File: src/rtl/nunchuk_pkg.sv
// Types and constants shared between the nunchuk driver and the cursor stage.
package nunchuk_pkg;

  typedef enum logic [1:0] {
    IDLE   = 2'd0,
    CALC   = 2'd1,
    UPDATE = 2'd2
  } cursor_state_t;

  localparam int         STICK_CENTER     = 128;
  localparam logic [6:0] NUNCHUK_I2C_ADDR = 7'h52;

endpackage

File: src/rtl/button_debouncer.sv
// Debounce filter for one button. The raw level must disagree with the held level
// on DEBOUNCE consecutive enabled samples before the held level flips.
module button_debouncer #(
  parameter int DEBOUNCE = 3
) (
  input  logic clock,
  input  logic rst,
  input  logic en_i,
  input  logic raw_i,
  output logic held_o,
  output logic press_o
);

  localparam int CW = (DEBOUNCE > 1) ? $clog2(DEBOUNCE) : 1;
  localparam logic [CW-1:0] LAST = CW'(DEBOUNCE - 1);

  logic          held_q, press_q;
  logic [CW-1:0] cnt_q;

  // The counter never passes LAST: reaching it on a differing sample flips and clears.
  always_ff @(posedge clock) begin
    if (rst) begin
      held_q  <= 1'b0;
      press_q <= 1'b0;
      cnt_q   <= '0;
    end else begin
      press_q <= 1'b0;
      if (en_i) begin
        if (raw_i == held_q) begin
          cnt_q <= '0;
        end else if (cnt_q == LAST) begin
          held_q  <= raw_i;
          press_q <= raw_i;
          cnt_q   <= '0;
        end else begin
          cnt_q <= cnt_q + 1'b1;
        end
      end
    end
  end

  assign held_o  = held_q;
  assign press_o = press_q;

endmodule

File: src/rtl/nunchuk_cursor_ctrl.sv
// Turns nunchuk stick/button polls into a clamped, dead-zoned cursor position
// and debounced button levels/press pulses.
module nunchuk_cursor_ctrl
  import nunchuk_pkg::*;
#(
  parameter int SCREEN_W    = 640,
  parameter int SCREEN_H    = 480,
  parameter int CENTER      = STICK_CENTER,
  parameter int DEADZONE    = 16,
  parameter int SPEED_SHIFT = 3,
  parameter int DEBOUNCE    = 3,
  localparam int XW = $clog2(SCREEN_W),
  localparam int YW = $clog2(SCREEN_H)
) (
  input  logic          clock,
  input  logic          rst,
  input  logic          sample_valid_i,
  input  logic [7:0]    stick_x_i,
  input  logic [7:0]    stick_y_i,
  input  logic          z_i,
  input  logic          c_i,
  input  logic          recenter_i,
  output logic [XW-1:0] cursor_x_o,
  output logic [YW-1:0] cursor_y_o,
  output logic          z_held_o,
  output logic          c_held_o,
  output logic          z_press_o,
  output logic          c_press_o,
  output logic          update_strobe_o
);

  localparam logic signed [8:0]  CEN   = 9'(CENTER);
  localparam logic signed [8:0]  DZS   = 9'(DEADZONE);
  localparam logic        [8:0]  DZU   = 9'(DEADZONE);
  localparam logic signed [11:0] XMAX  = 12'(SCREEN_W - 1);
  localparam logic signed [11:0] YMAX  = 12'(SCREEN_H - 1);
  localparam logic [XW-1:0]      X_MID = XW'(SCREEN_W / 2);
  localparam logic [YW-1:0]      Y_MID = YW'(SCREEN_H / 2);

  cursor_state_t          state_q;
  logic [7:0]             sx_q, sy_q;
  logic                   z_q, c_q;
  logic signed [8:0]      vx_q, vy_q;
  logic [XW-1:0]          cx_q, cx_d;
  logic [YW-1:0]          cy_q, cy_d;
  logic                   strobe_q;
  logic signed [11:0]     nx, ny;

  // Arithmetic shift floors toward minus infinity, so negative speeds round away from zero.
  function automatic logic signed [8:0] axis_vel(input logic [7:0] s);
    logic signed [8:0] off, adj;
    logic        [8:0] mag;
    off = $signed({1'b0, s}) - CEN;
    mag = off[8] ? 9'(-off) : 9'(off);
    adj = off[8] ? (off + DZS) : (off - DZS);
    if (mag <= DZU) return '0;
    return adj >>> SPEED_SHIFT;
  endfunction

  always_comb begin
    nx   = $signed({{(12-XW){1'b0}}, cx_q}) + $signed({{3{vx_q[8]}}, vx_q});
    ny   = $signed({{(12-YW){1'b0}}, cy_q}) - $signed({{3{vy_q[8]}}, vy_q});
    cx_d = nx[XW-1:0];
    cy_d = ny[YW-1:0];
    if (nx[11])         cx_d = '0;
    else if (nx > XMAX) cx_d = XW'(SCREEN_W - 1);
    if (ny[11])         cy_d = '0;
    else if (ny > YMAX) cy_d = YW'(SCREEN_H - 1);
  end

  always_ff @(posedge clock) begin
    if (rst) begin
      state_q  <= IDLE;
      sx_q     <= '0;
      sy_q     <= '0;
      z_q      <= 1'b0;
      c_q      <= 1'b0;
      vx_q     <= '0;
      vy_q     <= '0;
      cx_q     <= X_MID;
      cy_q     <= Y_MID;
      strobe_q <= 1'b0;
    end else begin
      strobe_q <= 1'b0;
      case (state_q)
        IDLE: if (sample_valid_i) begin
          sx_q    <= stick_x_i;
          sy_q    <= stick_y_i;
          z_q     <= z_i;
          c_q     <= c_i;
          state_q <= CALC;
        end
        CALC: begin
          vx_q    <= axis_vel(sx_q);
          vy_q    <= axis_vel(sy_q);
          state_q <= UPDATE;
        end
        UPDATE: begin
          cx_q     <= recenter_i ? X_MID : cx_d;
          cy_q     <= recenter_i ? Y_MID : cy_d;
          strobe_q <= 1'b1;
          state_q  <= IDLE;
        end
        default: state_q <= IDLE;
      endcase
    end
  end

  button_debouncer #(.DEBOUNCE(DEBOUNCE)) u_z_db (
    .clock   (clock),
    .rst     (rst),
    .en_i    (state_q == UPDATE),
    .raw_i   (z_q),
    .held_o  (z_held_o),
    .press_o (z_press_o)
  );

  button_debouncer #(.DEBOUNCE(DEBOUNCE)) u_c_db (
    .clock   (clock),
    .rst     (rst),
    .en_i    (state_q == UPDATE),
    .raw_i   (c_q),
    .held_o  (c_held_o),
    .press_o (c_press_o)
  );

  assign cursor_x_o      = cx_q;
  assign cursor_y_o      = cy_q;
  assign update_strobe_o = strobe_q;

endmodule

File: config.mk
export PLATFORM = asap7
export DESIGN_NAME = nunchuk_cursor_ctrl
export DESIGN_NICKNAME = d
export VERILOG_FILES = /design/src/rtl/nunchuk_pkg.sv /design/src/rtl/button_debouncer.sv /design/src/rtl/nunchuk_cursor_ctrl.sv
export SDC_FILE = /design/constraint.sdc
export NUM_CORES = 1
export LEC_CHECK = 0
export BUFFER_PORTS_ARGS = -buffer_cell BUFx2_ASAP7_75t_R
export CORE_ASPECT_RATIO = 0.6
export CORE_MARGIN = 1.5
export CORE_UTILIZATION = 25
export CORNER = TC
export CTS_CLUSTER_SIZE = 20
export DETAILED_ROUTE_END_ITERATION = 8
export HOLD_SLACK_MARGIN = 10.0
export MAX_ROUTING_LAYER = M5
export SETUP_SLACK_MARGIN = 10.0
export SYNTH_ARGS = -nofsm -noshare
export SYNTH_HDL_FRONTEND = slang
export SYNTH_SLANG_ARGS = --single-unit
File: constraint.sdc
# times in ps, capacitances in fF
create_clock -name clock -period 490 [get_ports clock]
set_input_delay 49 -clock clock [delete_from_list [all_inputs] [get_ports clock]]
set_output_delay 49 -clock clock [all_outputs]
set_load 1 [all_outputs]
==> qor.yml, run 1 <==
grt_use_total: 0.0575
die_x_um: 21.4
p_per_area_nw_per_um2: 6530
clk_latency_ps: 63
synthXorXnorAreaFrac: 0.0817
hp-class: "in -> reg"
power_switching_uw: 100
antenna_cells: 0
outcome: "complete, no violations"
critPathRequiredTime_ps: 549
skew_ps: 3.84
min_period_over_period: 0.870
drt-pass1-iter-count: 4
p_sw_frac: 0.264
internal_power_uw: 279
drv_cap: 0
row_count: 40
design.die.area_um2: 302
io_buffers: 45
drive_above_1_share: 0.360
gp_congestion: 0.580
seq_power_share: 0.413
clk_pin_slew_ps: 23
synth_comb_area_leader: "compound AO/OA/AOI/OAI gates"
ant_nets: 0
dpl_cell_area_um2: 55.5
syn_area_per_cell_um2: 0.126
first_iter_violations: 87
synth_top_area_frac: 0.331
nFillCells: 898
worstSetupEndpointType: "flop"
leakage_nw: 54.7
start_util: 0.257
clkSinkCount: 58
synth_seq_cells: 58
ys_async_sr_fraction: 0
cts_max_path_buffers: 2
vias: 3704
synth-compound-area-share: 0.267
ys_seq_area_frac: 0.331
yosysWarnings: 1
slew_viol_final: 0
worstMarginPinSlew_ps: 111
p_clk_frac: 0.419
drc_errors: 0
max-slew-margin-rel: 0.652
synth.net_count: 431
synth.area.top_cells: "DFFHQNx1 33%, NAND2x1 7.2%, OA211x2 6.6%, XNOR2x2 6.3%, AO21x1 5.1%"
synth_fa_ha_area_frac: 0.0289
syn_to_final_growth_pct: 13.8
cts_setup_buffers: 0
ys.flop_type: "DFFHQNx1"
hpwlAfterDp_um: 848
cts_buffers: 9
grt_pass1_wl_mm: 1.70
nNetsFinal: 471
comb_power_share: 0.167
htree_num_levels: 3
tns_ps: 0
cts_root_buf: "BUFx4"
fp.dieH_um: 14.1
grt-ovfl-total: 0
synth_simple_gate_area_frac: 0.215
grt_max_degree: 38
drt_wl_total_mm: 1.08
crit_type: "reg -> reg"
cp_max_fo: 6
ys_types: 34
fin_crit_ps: 426
wl_per_cell_um: 2.03
stdcell_area_um2: 58.1
ctsResizeCount: 0
report.final.hold_viol_count: 0
rsz0062_at_grt: "false"
netlist_instances: 405
syn_area_um2: 51.0
grt_pass1_vias: 3306
core_um2: 199
yosys.area.top_type: "DFFHQNx1"
cts_tree: "built"
fmaxAchievable_ghz: 2.35
irDropWorstVdd_v: 0.00200
crit_arrival_ps: 485
routed_via_density: 6.99
cp-start-kind: "flop"
cts_hold_buffers: 0
setup_viol: 0
ios: 46
==> flip-flops by register name (all words and copies together), names as in the netlist <==
name / count
c_q: 1
cursor_y_o: 9
vx_q: 5
vy_q: 5
update_strobe_o: 1
sy_q: 8
sx_q: 8
u_c_db.held_o: 1
z_q: 1
u_c_db.press_o: 1
u_z_db.press_o: 1
u_c_db.cnt_q: 2
u_z_db.cnt_q: 2
cursor_x_o: 10
u_z_db.held_o: 1
state_q: 2
==> cell type report <==
type,instances,area [µm²],area share
multi-input cells,276,30.2,0.521
flip-flops and latches,58,16.9,0.291
repair buffers,49,3.63,0.0625
inverters,51,2.35,0.0404
well taps,80,2.33,0.0402
clock buffers,12,2.23,0.0384
clock inverters,4,0.394,0.00678
==> power groups by stage <==
stage	Clock, mW	Sequential, mW	Combinational, mW
floorplan	0	0.161	0.0563
global placement	0	0.163	0.0629
detailed placement	0	0.163	0.0634
CTS	0.160	0.157	0.0636
global route	0.165	0.158	0.0668
finish	0.159	0.157	0.0636
==> worst paths after layout <==
kind,from,cells past startpoint,slack [ps],end
setup / recovery,vy_q[0],12,64,cursor_y_o[7]
hold / removal,stick_x_i[1],2,15,sx_q[1]
setup reg to reg,vy_q[0],12,64,cursor_y_o[7]
hold reg to reg,sy_q[3],1,59,vy_q[0]
==> cell usage after synthesis (all sizes together), types with 4 or more instances <==
cell / number
AND2: 12
AND3: 15
AND4: 5
AND5: 6
AO21: 31
AO32: 6
AOI21: 14
AOI22: 4
BUF: 20
DFFHQN: 58
FA: 4
INV: 51
MAJ: 5
NAND2: 42
NOR2: 6
OA21: 10
OA211: 29
OAI21: 9
OAI22: 13
OR2: 9
OR3: 22
XNOR2: 20
XOR2: 6
==> cell families after synthesis <==
family,after synthesis
buf+inv,71
xor+xnor,26
fa+ha+maj,9
flops,58
compound gates,120
simple gates,121
==> per-stage QoR <==
| stage | setup slack [ps] | utilization | power (mW) | hold WS [ps] | cells |
|---|---|---|---|---|---|
| after floorplan | 101 | - | 0.217 | 56.5 | 405 |
| after global placement | 83.6 | 0.279 | 0.226 | 58.4 | 514 |
| after detailed placement | 70.9 | 0.279 | 0.226 | 60.5 | 514 |
| after CTS | 66.0 | 0.292 | 0.381 | 12.6 | 530 |
| after global routing | 50.7 | 0.292 | 0.390 | 10.6 | 530 |
| final | 63.8 | 0.292 | 0.379 | 15.0 | 530 |
==> layer usage <==
layer,track usage,vias to the layer above,wire (µm)
M1,-,1484,-
M2,0.117,2028,532
M3,0.0725,161,444
M4,0.0166,31,74
M5,0.0104,0,25
M6,-,0,0
M7,-,-,0
==> cells in the final DEF, fill, tap and decap left out, types with 10 or more instances in the layout <==
master	instances
AND2x2	12
AND3x1	15
AO21x1	30
AOI21x1	14
BUFx2	45
DFFHQNx1	58
INVx1	47
NAND2x1	42
OA211x2	29
OA21x2	10
OAI22x1	13
OR3x1	22
XNOR2x2	20
==> critical path, cell delays in order (launching register included) <==
cell	delay (ps)
DFFHQNx1	67
INVx1	22
AND2x2	25
INVx1	11
FAx1	35
MAJx2	38
MAJx2	34
AOI211x1	22
OA211x2	40
OAI21x1	15
AOI21x1	24
OR5x1	59
OA21x2	29
No activity file was read; power rests on OpenSTA's default activity.
==> run 2: changes to the inputs <==
CORE_UTILIZATION = 59   (was 25)
HOLD_SLACK_MARGIN = 8.0   (was 10.0)
PLACE_DENSITY = 0.82   (was not set)
SYNTH_HIERARCHICAL = 1   (was not set)
SYNTH_MINIMUM_KEEP_SIZE = 0   (was not set)
==> qor.yml, run 2 <==
nNetsFinal: 474  # was 471
cpPeakStageDelay_ps: 70  # was 67 ps
yosysWarnings: 34  # was 1
fin_crit_ps: 419  # was 426 ps
cts_hold_buffers: 0  # unchanged
crit_arrival_ps: 469  # was 485 ps
r2r-start: "vx_q[0]"  # was vy_q[0]
critPathBufInv: 1  # was 2
design.die.area_um2: 154  # was 302 µm²
yosys.area.top_type: "DFFHQNx1"  # unchanged
critPathRequiredTime_ps: 540  # was 549 ps
setup_viol: 0  # unchanged
clkSinkCount: 58  # unchanged
gp_congestion: 0.588  # was 0.580
wl_per_cell_um: 1.97  # was 2.03 µm
grt_use_total: 0.107  # was 0.0575
worstMarginPinSlew_ps: 152  # was 111 ps
hp-class: "in -> reg"  # unchanged
min_period_over_period: 0.855  # was 0.870
finalNonFillerCells: 505  # was 530
vias: 3756  # was 3704
grt-ovfl-total: 0  # unchanged
outcome: "complete, no violations"  # unchanged
clk_pin_slew_ps: 22  # was 23 ps
cts_setup_buffers: 0  # unchanged
rsz0062_at_grt: "false"  # unchanged
utilization: 0.688  # was 0.292
max-slew-margin-rel: 0.526  # was 0.652
synth.area.top_cells: "DFFHQNx1 33%, NAND2x1 7.6%, OA211x2 6.6%, XNOR2x2 5.9%, AO21x1 4.6%"  # was DFFHQNx1 33%, NAND2x1 7.2%, OA211x2 6.6%, XNOR2x2 6.3%, AO21x1 5.1%
ios: 46  # unchanged
slowest_stage: "DFFHQNx1"  # unchanged
ctsResizeCount: 0  # unchanged
synth_common_cells: "58 x DFFHQNx1, 51 x INVx1, 45 x NAND2x1"  # was 58 x DFFHQNx1, 47 x INVx1, 42 x NAND2x1
ff2ff_setup_slack_ps: 71  # was 64 ps
grt_pass1_vias: 3495  # was 3306
r2r_cells: 11  # was 12
cts_max_path_buffers: 2  # unchanged
core_um2: 84.5  # was 199 µm²
row_count: 26  # was 40
clk_latency_ps: 62  # was 63 ps
worstSetupEndpointType: "flop"  # unchanged
cts_root_buf: "BUFx4"  # unchanged
fp.dieH_um: 10.2  # was 14.1 µm
start_util: 0.610  # was 0.257
final_cell_mix: "58 x DFFHQNx1, 51 x INVx1, 45 x NAND2x1, 45 x BUFx2, 29 x OA211x2"  # was 58 x DFFHQNx1, 47 x INVx1, 45 x BUFx2, 42 x NAND2x1, 30 x AO21x1
drc_errors: 0  # unchanged
hold_depth: 2  # unchanged
routed_via_density: 7.44  # was 6.99
drive_above_1_share: 0.380  # was 0.360
synth.net_count: 431  # unchanged
grt_max_degree: 23  # was 38
whs_endpoint: "sy_q[5]"  # was sx_q[1]
fmaxAchievable_ghz: 2.39  # was 2.35 GHz
syn_area_um2: 51.6  # was 51.0 µm²
dp.cells: 489  # was 514
syn_to_final_growth_pct: 12.8  # was 13.8%
p_per_area_nw_per_um2: 6600  # was 6530 nW/µm²
ys_types: 44  # was 34
ys_async_sr_fraction: 0  # unchanged
leakage_nw: 55.7  # was 54.7 nW
grt_pass1_wl_mm: 1.63  # was 1.70 mm
cp-start-kind: "flop"  # unchanged
hpwlAfterDp_um: 771  # was 848 µm
final_common_cell: "DFFHQNx1"  # unchanged
crit_family: "simple AND/OR/NAND/NOR gates"  # was compound AO/OA/AOI/OAI gates
slew_viol_final: 0  # unchanged
tns_ps: 0  # unchanged
irDropWorstVdd_v: 0.00250  # was 0.00200 V
holdWs_ps: 16.3  # was 15.0 ps
cts_buffers: 9  # unchanged
io_buffers: 45  # unchanged
report.final.hold_viol_count: 0  # unchanged
netlist_instances: 405  # unchanged
cp_max_fo: 7  # was 6
drt-pass1-iter-count: 4  # unchanged
largest_reg_flops: 10  # unchanged
skew_ps: 3.66  # was 3.84 ps
min_from: "stick_y_i[5]"  # was stick_x_i[1]
die_x_um: 15.1  # was 21.4 µm
drv_cap: 0  # unchanged
antenna_cells: 0  # unchanged
ant_nets: 0  # unchanged
synth_seq_cells: 58  # unchanged
ys.flop_type: "DFFHQNx1"  # unchanged
syn_area_per_cell_um2: 0.127  # was 0.126 µm²
drt_wl_total_um: 993  # was 1.08 mm
crit_type: "reg -> reg"  # unchanged
ys_seq_area_frac: 0.328  # was 0.331
crit_path_cell_trace: "OR2x2 -> FAx1 -> INVx1 -> MAJx2 -> OA21x2 -> OA21x2 -> OR5x1 -> OA211x2 -> OR2x2 -> NAND2x1 -> AO32x2"  # was INVx1 -> AND2x2 -> INVx1 -> FAx1 -> MAJx2 -> MAJx2 -> AOI211x1 -> OA211x2 -> OAI21x1 -> AOI21x1 -> OR5x1 -> OA21x2
htree_num_levels: 3  # unchanged
rr_endpoint: "cursor_x_o[5]"  # was cursor_y_o[7]
synth_top_area_frac: 0.328  # was 0.331
cts_tree: "built"  # unchanged
first_iter_violations: 94  # was 87
yosysMostFrequentCell: "DFFHQNx1"  # unchanged
run 2: cell types whose count changed after synthesis, sizes merged, moves of 4 or more:
cell	change
AND3	-5
AND5	-4
AO32	+10
AOI21	-4
INV	+5
NAND2	+5
NOR2	+4
OAI22	-7
run 2: kinds of logic after synthesis:
family,count (synthesis),share of synthesized area
fa+ha+maj,8,0.0260
flops,58,0.328
compound gates,112,0.253
simple gates,128,0.234
xor+xnor,26,0.0812
buf+inv,73,0.0781
run 2: through the flow:
step / setup WS [ps] / total power, mW / cell area [µm²]
floorplan: 81.4 / 0.208 / 51.6
global placement: 74.8 / 0.216 / 55.3
detailed placement: 70.7 / 0.217 / 55.3
CTS: 72.7 / 0.385 / 58.2
global route: 60.4 / 0.393 / 58.2
finish: 71.2 / 0.384 / 58.2
run 2: worst max path at each step:
stage,depth (start not counted),endpoint,startpoint,slack [ps]
4_1_cts,11,cursor_x_o[5],vx_q[0],73
6_report,11,cursor_x_o[5],vx_q[0],71
2_1_floorplan,12,cursor_x_o[2],vx_q[0],81
3_5_place_dp,11,cursor_x_o[2],vx_q[0],71
5_1_grt,11,cursor_x_o[9],vx_q[0],60
3_3_place_gp,11,cursor_x_o[5],vx_q[0],75
run 2: layout make-up:
type / instances / area [µm²]
Fill cell: 449 / 26.4
Clock inverter: 1 / 0.117
Clock buffer: 15 / 2.76
Multi-Input combinational cell: 274 / 30.6
Tap cell: 52 / 1.52
Sequential cell: 58 / 16.9
Inverter: 56 / 2.61
Timing Repair Buffer: 49 / 3.63
run 2: routing by layer:
| layer | vias up | wire, µm | global-route usage |
|---|---|---|---|
| M1 | 1487 | - | - |
| M6 | 0 | 0 | - |
| M7 | - | 0 | - |
| M3 | 225 | 450 | 0.153 |
| M2 | 2013 | 423 | 0.199 |
| M5 | 0 | 22 | 0.0162 |
| M4 | 31 | 96 | 0.0318 |
run 2: report_power, final:
group / switching, mW / internal (mW)
combinational: 0.0265 / 0.0294
clock: 0.0568 / 0.116
sequential: 0.00820 / 0.147
